`config.mk`:
```
export PLATFORM = ihp-sg13g2
export DESIGN_NAME = branch_predictor
export DESIGN_NICKNAME = d
export VERILOG_FILES = /design/src/rtl/branch_predictor.sv
export SDC_FILE = /design/constraint.sdc
export NUM_CORES = 1
export LEC_CHECK = 0
export BUFFER_PORTS_ARGS = -buffer_cell sg13g2_buf_4
export CAP_MARGIN = 20
export CORE_MARGIN = 20
export CORE_UTILIZATION = 44
export CTS_CLUSTER_DIAMETER = 50
export CTS_CLUSTER_SIZE = 8
export DETAILED_ROUTE_END_ITERATION = 16
export SETUP_SLACK_MARGIN = 0.02
export SYNTH_ARGS = -nofsm -noshare
export SYNTH_HDL_FRONTEND = slang
export SYNTH_SLANG_ARGS = --single-unit
```
`constraint.sdc`:
```
create_clock -name clk -period 2.1 [get_ports clk]
set_input_delay 0.21 -clock clk [delete_from_list [all_inputs] [get_ports clk]]
set_output_delay 0.21 -clock clk [all_outputs]
set_load 0.02 [all_outputs]
```
`src/rtl/branch_predictor.sv`:
```
`default_nettype none
// ============================================================================
//  Module      : branch_predictor
//  Description : Direct-mapped branch target buffer with 2-bit saturating
//                direction counters. Lookup from IF is combinational. The
//                table is written at the clock edge from ID once the branch
//                is resolved. Saturating branch/mispredict statistics.
//  Revision    : 1.0 - initial release
// ============================================================================
module branch_predictor #(
  parameter int ADDR_W  = 32,
  parameter int ENTRIES = 16,
  parameter int TAG_W   = 8,
  parameter int CNT_W   = 16
) (
  input  logic              clk,
  input  logic              reset_in,
  // IF-stage lookup
  input  logic [ADDR_W-1:0] lookup_pc_in,
  output logic              pred_hit_out,
  output logic              pred_taken_out,
  output logic [ADDR_W-1:0] pred_target_out,
  // ID-stage resolution
  input  logic              update_valid_in,
  input  logic [ADDR_W-1:0] update_pc_in,
  input  logic              update_taken_in,
  input  logic [ADDR_W-1:0] update_target_in,
  input  logic              update_mispredict_in,
  // statistics
  output logic [CNT_W-1:0]  branch_count_out,
  output logic [CNT_W-1:0]  mispredict_count_out
);

  localparam int IDX_W  = $clog2(ENTRIES);
  localparam int HI_LSB = IDX_W + TAG_W + 2;

  // Table storage
  logic              valid_q  [ENTRIES];
  logic [1:0]        ctr_q    [ENTRIES];
  logic [TAG_W-1:0]  tag_q    [ENTRIES];
  logic [ADDR_W-1:0] target_q [ENTRIES];

  logic [CNT_W-1:0]  branch_cnt_q, branch_cnt_d;
  logic [CNT_W-1:0]  mispred_cnt_q, mispred_cnt_d;

  // Index/tag fields; pc[1:0] is always word-aligned and carries no information
  logic [IDX_W-1:0]  w_lk_idx;
  logic [TAG_W-1:0]  w_lk_tag;
  logic [IDX_W-1:0]  w_up_idx;
  logic [TAG_W-1:0]  w_up_tag;
  logic              w_up_hit;
  logic [1:0]        w_ctr_d;

  assign w_lk_idx = lookup_pc_in[IDX_W+1:2];
  assign w_lk_tag = lookup_pc_in[HI_LSB-1:IDX_W+2];
  assign w_up_idx = update_pc_in[IDX_W+1:2];
  assign w_up_tag = update_pc_in[HI_LSB-1:IDX_W+2];

  // Bits outside index/tag are intentionally not looked at
  logic w_unused_lo;
  assign w_unused_lo = ^{lookup_pc_in[1:0], update_pc_in[1:0]};

  generate
    if (HI_LSB < ADDR_W) begin : g_unused_hi
      logic w_unused_hi;
      assign w_unused_hi = ^{lookup_pc_in[ADDR_W-1:HI_LSB], update_pc_in[ADDR_W-1:HI_LSB]};
    end
  endgenerate

  // Combinational lookup; reads the pre-update table (no write bypass)
  always_comb begin
    pred_hit_out    = valid_q[w_lk_idx] && (tag_q[w_lk_idx] == w_lk_tag);
    pred_taken_out  = pred_hit_out && ctr_q[w_lk_idx][1];
    pred_target_out = pred_taken_out ? target_q[w_lk_idx] : lookup_pc_in + ADDR_W'(4);
  end

  // Hit detection and saturating counter step for the resolved branch
  always_comb begin
    w_up_hit = valid_q[w_up_idx] && (tag_q[w_up_idx] == w_up_tag);
    w_ctr_d  = ctr_q[w_up_idx];
    if (update_taken_in) begin
      if (ctr_q[w_up_idx] != 2'b11) w_ctr_d = ctr_q[w_up_idx] + 2'd1;
    end else begin
      if (ctr_q[w_up_idx] != 2'b00) w_ctr_d = ctr_q[w_up_idx] - 2'd1;
    end
  end

  // Table write: train on hit, allocate weakly-taken on taken miss; reset wins
  always_ff @(posedge clk) begin
    if (reset_in) begin
      for (int i = 0; i < ENTRIES; i++) begin
        valid_q[i]  <= 1'b0;
        ctr_q[i]    <= 2'b01;
        tag_q[i]    <= '0;
        target_q[i] <= '0;
      end
    end else if (update_valid_in) begin
      if (w_up_hit) begin
        ctr_q[w_up_idx] <= w_ctr_d;
        if (update_taken_in) target_q[w_up_idx] <= update_target_in;
      end else if (update_taken_in) begin
        valid_q[w_up_idx]  <= 1'b1;
        tag_q[w_up_idx]    <= w_up_tag;
        target_q[w_up_idx] <= update_target_in;
        ctr_q[w_up_idx]    <= 2'b10;
      end
    end
  end

  // Statistics next-state: count resolved branches and mispredicts, hold at all-ones
  always_comb begin
    branch_cnt_d  = branch_cnt_q;
    mispred_cnt_d = mispred_cnt_q;
    if (update_valid_in) begin
      if (branch_cnt_q != {CNT_W{1'b1}}) branch_cnt_d = branch_cnt_q + CNT_W'(1);
      if (update_mispredict_in && (mispred_cnt_q != {CNT_W{1'b1}}))
        mispred_cnt_d = mispred_cnt_q + CNT_W'(1);
    end
  end

  // Statistics registers
  always_ff @(posedge clk) begin
    if (reset_in) begin
      branch_cnt_q  <= '0;
      mispred_cnt_q <= '0;
    end else begin
      branch_cnt_q  <= branch_cnt_d;
      mispred_cnt_q <= mispred_cnt_d;
    end
  end

  assign branch_count_out     = branch_cnt_q;
  assign mispredict_count_out = mispred_cnt_q;

endmodule
`default_nettype wire

```
==> results of run 1 <==
synth_stat cells, types with 33 or more instances:
library cell	instances	area, um^2
nand2_1	559	4060
inv_1	33	180
buf_2	117	1060
o21ai_1	536	4860
nor2b_1	149	1350
mux2_1	223	4050
buf_1	229	1660
nand2b_1	514	4660
dfrbpq_1	720	35300
xnor2_1	54	784
buf_4	39	566
mux4_1	251	9560
nor2_1	60	435
cell type report:
type / count / area [um^2]
clock inverter: 48 / 356
fill: 8029 / 67900
clock buffer: 204 / 8860
sequential: 720 / 35300
tie: 720 / 5230
inverter: 34 / 187
timing repair buffer: 800 / 9610
multi-input combinational: 2501 / 31400
final timing paths:
kind,startpoint,to,slack [ns],depth (start not counted)
max reg2reg,tag_q[11][1]$_SDFFCE_PN0P_,tag_q[4][4]$_SDFFCE_PN0P_,0.23,12
min,update_target_in[13],target_q[2][13]$_SDFFCE_PN0P_,0.13,4
max,tag_q[9][0]$_SDFFCE_PN0P_,pred_target_out[11],-0.33,12
min reg2reg,target_q[2][10]$_SDFFCE_PN0P_,target_q[2][10]$_SDFFCE_PN0P_,0.30,2
through the flow:
| step | utilization | worst slack [ns] | instances |
|---|---|---|---|
| 2_1_floorplan | - | 0.0772 | 4378 |
| 3_3_place_gp | 0.509 | -0.279 | 4733 |
| 3_5_place_dp | 0.509 | -0.283 | 4733 |
| 4_1_cts | 0.572 | -0.430 | 5023 |
| 5_1_grt | 0.573 | -0.520 | 5027 |
| 6_report | 0.573 | -0.328 | 5027 |
worst max-delay path: cells and delay by family, from the launching register on:
kind | cells | cell delay (ns)
mux | 3 | 0.57
simple gates | 4 | 0.51
buf+inv | 4 | 0.39
flops | 1 | 0.19
xor+xnor | 1 | 0.14
cells by family after synthesis:
family          count (synthesis)  share of synthesized area
simple gates                 1389                      0.164
compound gates                560                     0.0721
flops                         720                      0.499
other cells                     1                   0.000103
mux                           474                      0.193
xor+xnor                       78                     0.0160
buf+inv                       437                     0.0558
flip-flops by register name, indices dropped and copies added (netlist names):
name,count
branch_count_out,16
ctr_q,32
mispredict_count_out,16
tag_q,128
target_q,512
valid_q,16
layer usage:
layer	share of wire	track usage	vias to the layer above
Metal5	0.00032	0	-
Metal3	0.46	0.165	429
Metal2	0.52	0.234	13200
Metal4	0.019	0.000726	8
Metal1	-	-	15300
timing repair:
item / in CTS / in global routing
setup buffers: 5 / 4
hold buffers: 35 / 0
resized for setup: 36 / 14
endpoints found under the hold margin: 72 / 0
endpoints found under the setup margin: 34 / 39
pin swaps: 4 / 4
power groups by stage:
stage	sequential [uW]	combinational (uW)	clock (uW)
6_report	18700	1950	19100
5_1_grt	18700	2080	19700
4_1_cts	18700	1920	19200
3_5_place_dp	18900	1850	0
3_3_place_gp	18900	1840	0
2_1_floorplan	18900	1370	0
==> impl_metrics.py, run 1 <==
metrics = {
    "global_routing": {
        "grt_max_degree": 17,
        "grt_pass1_vias": 30100,
        "grt_overflow_total": 0,
        "track_usage": 0.0984,
        "grt_pass1_wl_um": 225000,
        "antenna_found_initial": 3,
    },
    "cts": {
        "clk_latency_ns": 0.40,
        "path_clk_slew_ns": 0.02,
        "cts_num_sinks": 720,
        "clockBufferDepth": 4,
        "cts_buffers": 171,
        "root_buffer": "buf_16",
        "htree_levels": 5,
        "tritoncts": "done",
    },
    "finish": {
        "diodes": 0,
        "syn_to_final_growth_pct": 28.8,
        "drive_gt1_frac": 0.121,
        "layout_commonest_cell": "tiehi",
        "finalInstanceArea_um2": 91000,
        "mostFrequentLayoutCells": "tiehi (720), dfrbpq_1 (706), nand2_1 (558), o21ai_1 (536), nand2b_1 (514)",
        "nNetsFinal": 5049,
    },
    "power": {
        "internal_power_uw": 33400,
        "ir_drop_v": 0.0163,
        "totalPowerFinal_uw": 39800,
        "clkPwrFrac": 0.480,
        "p_leak_uw": 4.95,
        "power_switching_uw": 6390,
        "pwr-share-comb": 0.049,
        "p_per_area_nw_per_um2": 437,
        "netSwitchingFraction": 0.161,
        "seqPwrFrac": 0.471,
    },
    "worst_setup_path": {
        "startpoint_type": "register",
        "cp_common_cell": "buf_8",
        "path_cells": "mux4_1, mux4_1, xnor2_1, and4_1, nand4_1, nor3_2, nand2_2, buf_8, buf_4, buf_8, mux2_1, buf_8",
        "crit_required_ns": 1.89,
        "worst-setup-path-type": "register to primary output",
        "cp_max_fo": 6,
        "slowest_stage": "mux4_1",
        "slowest_delay_ns": 0.22,
        "arrival_ns": 2.22,
        "worstSetupEndpointType": "primary output",
    },
    "floorplanning": {
        "num_rows": 105,
        "coreArea_um2": 159000,
        "die-area_um2": 194000,
        "start_util": 0.445,
        "io_pins": 167,
        "die_height_um": 441,
        "nWellTaps": 0,
        "die_x_um": 441,
    },
    "synth": {
        "synth_top_flop_cell": "dfrbpq_1",
        "synth-seq-area-share": 0.499,
        "ys_ff_latch": 720,
        "ys.warnings.count": 1,
        "syn_area_per_cell_um2": 19.3,
        "synth_cell_types": 34,
        "syn_inst": 3659,
        "synth_area_um2": 70700,
    },
    "route": {
        "wl_metal2_um": 78800,
        "drc_errors": 0,
        "first_iter_violations": 1366,
        "vias_per_cell": 5.75,
        "drtAntennaViolNets": 0,
        "drt-total-wl_um": 151000,
        "num_vias": 28900,
        "route.metal3.wl_um": 68900,
        "firstDrtPassIters": 4,
        "wl_metal4_um": 2870,
        "wire_per_inst_um": 30.0,
    },
    "sta": {
        "final-max-slew-violation-count": 0,
        "tns_ns": -9.39,
        "hold_violations": 0,
        "final.period_utilization": 1.16,
        "setup_slack_ns": -0.328,
        "rsz0062_at_grt": "yes",
        "drv_fanout": 1,
        "setup_viol": 33,
        "relSlewSlack": 0.776,
        "fmax_mhz": 412,
        "finClkSkew_ns": 0.0132,
        "finalCriticalPeriod_ns": 2.43,
        "whs_ns": 0.130,
        "worst_pin_slew_ns": 0.562,
    },
    "run": {
        "maxCapViolCount": 0,
    },
    "status": {
        "violations": "fanout limit, setup timing",
        "status": "finished, violations left",
    },
    "placement": {
        "place_hpwl_um": 113000,
        "post_dp_cell_area_um2": 80800,
        "port_buffers": 146,
        "gp_congestion": 0.484,
    },
    "worst_hold_path": {
        "min_path_type": "primary input to register",
    },
}
(Power assumes the default switching activity.)
==> run 2: changes to the inputs <==
RECOVER_POWER = 100   (was not set)
==> impl_metrics.py, run 2 (synthesis gave the netlist of run 1 again) <==
metrics = {
    "route": {
        "firstDrtPassIters": 4,
        "vias_per_cell": 5.75,
        "wire_per_inst_um": 30.0,
        "wl_metal4_um": 2480,
        "first_iter_violations": 1307,
        "drt-total-wl_um": 151000,
        "wl_metal2_um": 79100,
        "drtAntennaViolNets": 0,
        "num_vias": 28900,
        "route.metal3.wl_um": 69100,
        "drc_errors": 0,
    },
    "worst_setup_path": {
        "arrival_ns": 2.21,
        "reg2reg_to": "tag_q[4][4]$_SDFFCE_PN0P_",
        "slowest_delay_ns": 0.22,
        "startpoint": "tag_q[11][0]$_SDFFCE_PN0P_",
        "worstSetupPathDepth": 12,
        "crit_buf_inv": 4,
        "crit_required_ns": 1.89,
        "startpoint_type": "register",
        "rrSetupSlack_ns": 0.07,
        "crit_family": "multiplexers",
        "cp_common_cell": "buf_8",
        "path_cells": "mux4_1, mux4_1, xnor2_1, and4_1, nand4_1, nor3_2, nand2_2, buf_8, buf_4, buf_8, mux2_1, buf_8",
        "slowest_stage": "mux4_1",
        "rr_worst_depth": 12,
        "worstSetupEndpointType": "primary output",
        "crit_end": "pred_target_out[11]",
        "worst-setup-path-type": "register to primary output",
        "r2r-start": "tag_q[11][1]$_SDFFCE_PN0P_",
        "cp_max_fo": 6,
    },
    "power": {
        "clkPwrFrac": 0.480,
        "p_per_area_nw_per_um2": 442,
        "internal_power_uw": 33400,
        "ir_drop_v": 0.0163,
        "power_switching_uw": 6390,
        "pwr-share-comb": 0.049,
        "netSwitchingFraction": 0.161,
        "totalPowerFinal_uw": 39800,
        "p_leak_uw": 4.96,
        "seqPwrFrac": 0.471,
    },
    "sta": {
        "fmax_mhz": 413,
        "finalCriticalPeriod_ns": 2.42,
        "hold_violations": 0,
        "finClkSkew_ns": 0.0128,
        "drv_fanout": 1,
        "worst_pin_slew_ns": 0.554,
        "whs_ns": 0.129,
        "final.period_utilization": 1.15,
        "setup_slack_ns": -0.323,
        "tns_ns": -10.10,
        "relSlewSlack": 0.779,
        "rsz0062_at_grt": "yes",
        "setup_viol": 71,
        "final-max-slew-violation-count": 0,
    },
    "cts": {
        "clk_latency_ns": 0.40,
        "root_buffer": "buf_16",
        "cts_buffers": 171,
        "clockBufferDepth": 4,
        "path_clk_slew_ns": 0.02,
        "cts_num_sinks": 720,
        "htree_levels": 5,
        "tritoncts": "done",
    },
    "floorplanning": {
        "nWellTaps": 0,
        "die-area_um2": 194000,
        "io_pins": 167,
        "die_height_um": 441,
        "coreArea_um2": 159000,
        "num_rows": 105,
        "start_util": 0.445,
        "die_x_um": 441,
    },
    "placement": {
        "port_buffers": 146,
        "gp_congestion": 0.484,
        "place_hpwl_um": 113000,
        "place_ws_ns": -0.283,
    },
    "status": {
        "status": "finished, violations left",
        "violations": "fanout limit, setup timing",
    },
    "finish": {
        "layout_commonest_cell": "tiehi",
        "diodes": 0,
        "drive_gt1_frac": 0.103,
        "nNetsFinal": 5049,
        "syn_to_final_growth_pct": 27.4,
        "largest_reg_flops": 512,
        "regMostFlops": "target_q",
        "reg_top3": "target_q x512, tag_q x128, ctr_q x32",
        "mostFrequentLayoutCells": "tiehi (720), dfrbpq_1 (707), nand2_1 (558), o21ai_1 (536), nand2b_1 (514)",
    },
    "global_routing": {
        "antenna_found_initial": 3,
        "grt_pass1_wl_um": 225000,
        "grt_overflow_total": 0,
        "track_usage": 0.0984,
        "grt_pass1_vias": 30100,
        "grt_max_degree": 17,
    },
    "worst_hold_path": {
        "min_path_type": "primary input to register",
        "hold_path.startpoint": "update_target_in[13]",
    },
    "run": {
        "maxCapViolCount": 0,
    },
}
-- run 2: cell count changes in the layout (fill, tap and decap cells not counted), moves of 9 or more --
cell,before,now
buf_1,419,505
buf_4,151,113
buf_8,141,102
buf_2,65,56
-- run 2: power by group through the flow --
stage / Clock [uW] / Sequential [uW] / Combinational [uW]
4_1_cts: 19200 / 18700 / 1920
3_3_place_gp: 0 / 18900 / 1840
5_1_grt: 19700 / 18700 / 2070
2_1_floorplan: 0 / 18900 / 1370
3_5_place_dp: 0 / 18900 / 1850
6_report: 19100 / 18700 / 1940
-- run 2: per-stage QoR --
stage	util	cells	cell area (um^2)
after floorplan	-	4378	75900
after CTS	0.572	5023	90900
final	0.567	5027	90100
after global routing	0.567	5027	90100
after global placement	0.509	4733	80800
after detailed placement	0.509	4733	80800
-- run 2: how the worst min path moves through the flow --
stage	endpoint	cells after the start
finish	target_q[2][13]$_SDFFCE_PN0P_	4
global route	tag_q[6][5]$_SDFFCE_PN0P_	3
CTS	target_q[14][17]$_SDFFCE_PN0P_	4
detailed placement	target_q[0][10]$_SDFFCE_PN0P_	2
global placement	target_q[7][11]$_SDFFCE_PN0P_	2
floorplan	target_q[13][0]$_SDFFCE_PN0P_	2
-- run 2: worst min-delay path: stages --
cell     delay, ns
buf_4         0.06
buf_1         0.13
nand2_1       0.06
o21ai_1       0.04
-- run 2: metal layers --
metal | global-route usage | up-vias | part of all wire
Metal2 | 0.234 | 13200 | 0.52
Metal4 | 0.000726 | 4 | 0.016
Metal1 | - | 15300 | -
Metal5 | 0 | - | 0.00011
Metal3 | 0.165 | 415 | 0.46
-- run 2: what timing repair did --
item | 4_1_cts | 5_1_grt
endpoints found under the hold margin | 72 | 0
pin swaps | 4 | 4
hold buffers | 35 | 0
gates resized for setup | 36 | 14
setup buffers | 5 | 4
setup endpoints to repair | 34 | 39
-- run 2: cell type report --
cell class / count / area, um^2
Sequential cell: 720 / 35300
Timing Repair Buffer: 800 / 8680
Tie cell: 720 / 5230
Inverter: 34 / 187
Fill cell: 8131 / 68800
Multi-Input combinational cell: 2501 / 31400
Clock inverter: 48 / 356
Clock buffer: 204 / 8860
==> run 3: changes to the inputs <==
SLEW_MARGIN = 10   (was not set)
clock period = 3.1 ns   (was 2.1 ns; I/O delays follow)
==> impl_metrics.py, run 3 (synthesis gave the netlist of run 1 again) <==
metrics = {
    "cts": {
        "cts_num_sinks": 720,
        "htree_levels": 5,
        "path_clk_slew_ns": 0.02,
        "cts_buffers": 166,
        "clockBufferDepth": 4,
        "tritoncts": "done",
        "root_buffer": "buf_16",
        "clk_latency_ns": 0.41,
    },
    "route": {
        "drt-total-wl_um": 146000,
        "first_iter_violations": 1517,
        "vias_per_cell": 5.75,
        "top_layer": "Metal4",
        "firstDrtPassIters": 4,
        "wire_per_inst_um": 29.8,
        "num_vias": 28200,
        "wl_metal4_um": 2180,
        "drc_errors": 0,
        "route.metal3.wl_um": 67200,
        "wl_metal2_um": 76600,
        "drtAntennaViolNets": 0,
    },
    "global_routing": {
        "grt_overflow_total": 0,
        "grt_max_degree": 17,
        "track_usage": 0.0958,
        "grt_pass1_vias": 29400,
        "antenna_found_initial": 0,
        "grt_pass1_wl_um": 219000,
    },
    "worst_setup_path": {
        "crit_required_ns": 2.79,
        "crit_buf_inv": 6,
        "worst-setup-path-type": "primary input to primary output",
        "arrival_ns": 2.62,
        "r2r-start": "tag_q[2][1]$_SDFFCE_PN0P_",
        "path_cells": "buf_4, buf_4, buf_1, mux4_1, mux2_1, mux2_1, xnor2_1, nand4_1, nor3_2, nand2_2, buf_2, buf_1, mux2_1, buf_1",
        "startpoint": "lookup_pc_in[2]",
        "slowest_stage": "mux4_1",
        "crit_family": "buffers and inverters",
        "startpoint_type": "primary input",
        "worstSetupEndpointType": "primary output",
        "slowest_delay_ns": 0.28,
        "cp_max_fo": 8,
    },
    "sta": {
        "setup_slack_ns": 0.166,
        "finClkSkew_ns": 0.0159,
        "worst_pin_slew_ns": 0.701,
        "final.period_utilization": 0.946,
        "fmax_mhz": 341,
        "tns_ns": 0,
        "setup_viol": 0,
        "relSlewSlack": 0.721,
        "drv_fanout": 1,
        "finalCriticalPeriod_ns": 2.93,
        "hold_violations": 0,
        "final-max-slew-violation-count": 0,
        "rsz0062_at_grt": "no",
    },
    "finish": {
        "mostFrequentLayoutCells": "dfrbpq_1 (720), tiehi (720), nand2_1 (558), buf_1 (551), o21ai_1 (536)",
        "drive_gt1_frac": 0.0682,
        "regMostFlops": "target_q",
        "syn_to_final_growth_pct": 22.7,
        "finalInstanceArea_um2": 86700,
        "final_cell_count_no_fill": 4896,
        "reg_top3": "target_q x512, tag_q x128, ctr_q x32",
        "area.sequential_um2": 35300,
        "largest_reg_flops": 512,
        "diodes": 0,
        "multiInputGateArea_um2": 31400,
        "nNetsFinal": 4916,
        "fillers": 8395,
    },
    "floorplanning": {
        "die_x_um": 441,
        "die-area_um2": 194000,
        "coreArea_um2": 159000,
        "die_height_um": 441,
        "start_util": 0.445,
        "num_rows": 105,
        "nWellTaps": 0,
        "io_pins": 167,
    },
    "placement": {
        "gp_congestion": 0.483,
        "place_ws_ns": 0.121,
        "post_dp_cell_area_um2": 78300,
        "port_buffers": 146,
        "place_hpwl_um": 109000,
        "dp_cells": 4634,
    },
    "power": {
        "p_per_area_nw_per_um2": 304,
        "ir_drop_v": 0.00769,
        "totalPowerFinal_uw": 26400,
        "p_leak_uw": 5.08,
    },
    "status": {
        "violations": "fanout limit",
        "status": "finished, violations left",
    },
    "run": {
        "maxCapViolCount": 0,
    },
    "worst_hold_path": {
        "hold_path.startpoint": "update_target_in[22]",
        "min_path_type": "primary input to register",
    },
}
-- run 3: final cells by class --
| type | count | area share |
|---|---|---|
| flip-flops and latches | 720 | 0.407 |
| tie cells | 720 | 0.0603 |
| clock buffers | 195 | 0.0980 |
| clock inverters | 54 | 0.00410 |
| inverters | 34 | 0.00214 |
| multi-input cells | 2501 | 0.363 |
| repair buffers | 672 | 0.0657 |
-- run 3: worst paths after layout --
| kind | endpoint | slack (ns) | depth (start not counted) |
|---|---|---|---|
| worst max-delay path | pred_target_out[9] | 0.17 | 14 |
| worst min-delay path | target_q[3][22]$_SDFFCE_PN0P_ | 0.07 | 3 |
| worst max register to register | tag_q[6][1]$_SDFFCE_PN0P_ | 0.77 | 10 |
| worst min register to register | target_q[6][16]$_SDFFCE_PN0P_ | 0.29 | 2 |
-- run 3: metrics by stage --
stage / util / hold WS (ns)
final: 0.545 / 0.0749
after global routing: 0.545 / 0.0000903
after CTS: 0.549 / 0.00466
after detailed placement: 0.493 / 0.290
after global placement: 0.493 / 0.287
after floorplan: - / 0.277
-- run 3: per-layer routing --
| layer | vias to the layer above | track usage |
|---|---|---|
| Metal5 | - | 0 |
| Metal1 | 15000 | - |
| Metal4 | 0 | 0.000299 |
| Metal3 | 356 | 0.162 |
| Metal2 | 12800 | 0.227 |
-- run 3: power by group --
part           internal, uW  total [uW]  switching, uW
clock network          8840       12500           3620
registers             12700       12700           27.1
logic                   645        1220            570
-- run 3: worst reg2reg max path, delay by kind of cell, from the launching register on --
family	cells	stage delay [ns]
AO/OA/AOI/OAI	1	0.13
flip-flops	1	0.20
buffers and inverters	2	0.57
AND/OR/NAND/NOR	3	0.56
XOR/XNOR	1	0.19
multiplexers	3	0.56
-- run 3: repair_timing --
action                                  4_1_cts  5_1_grt
hold endpoints to repair                     10       12
endpoints found under the setup margin        0       19
setup buffers                                 0        0
resized for setup                             0        3
hold buffers                                  8        5
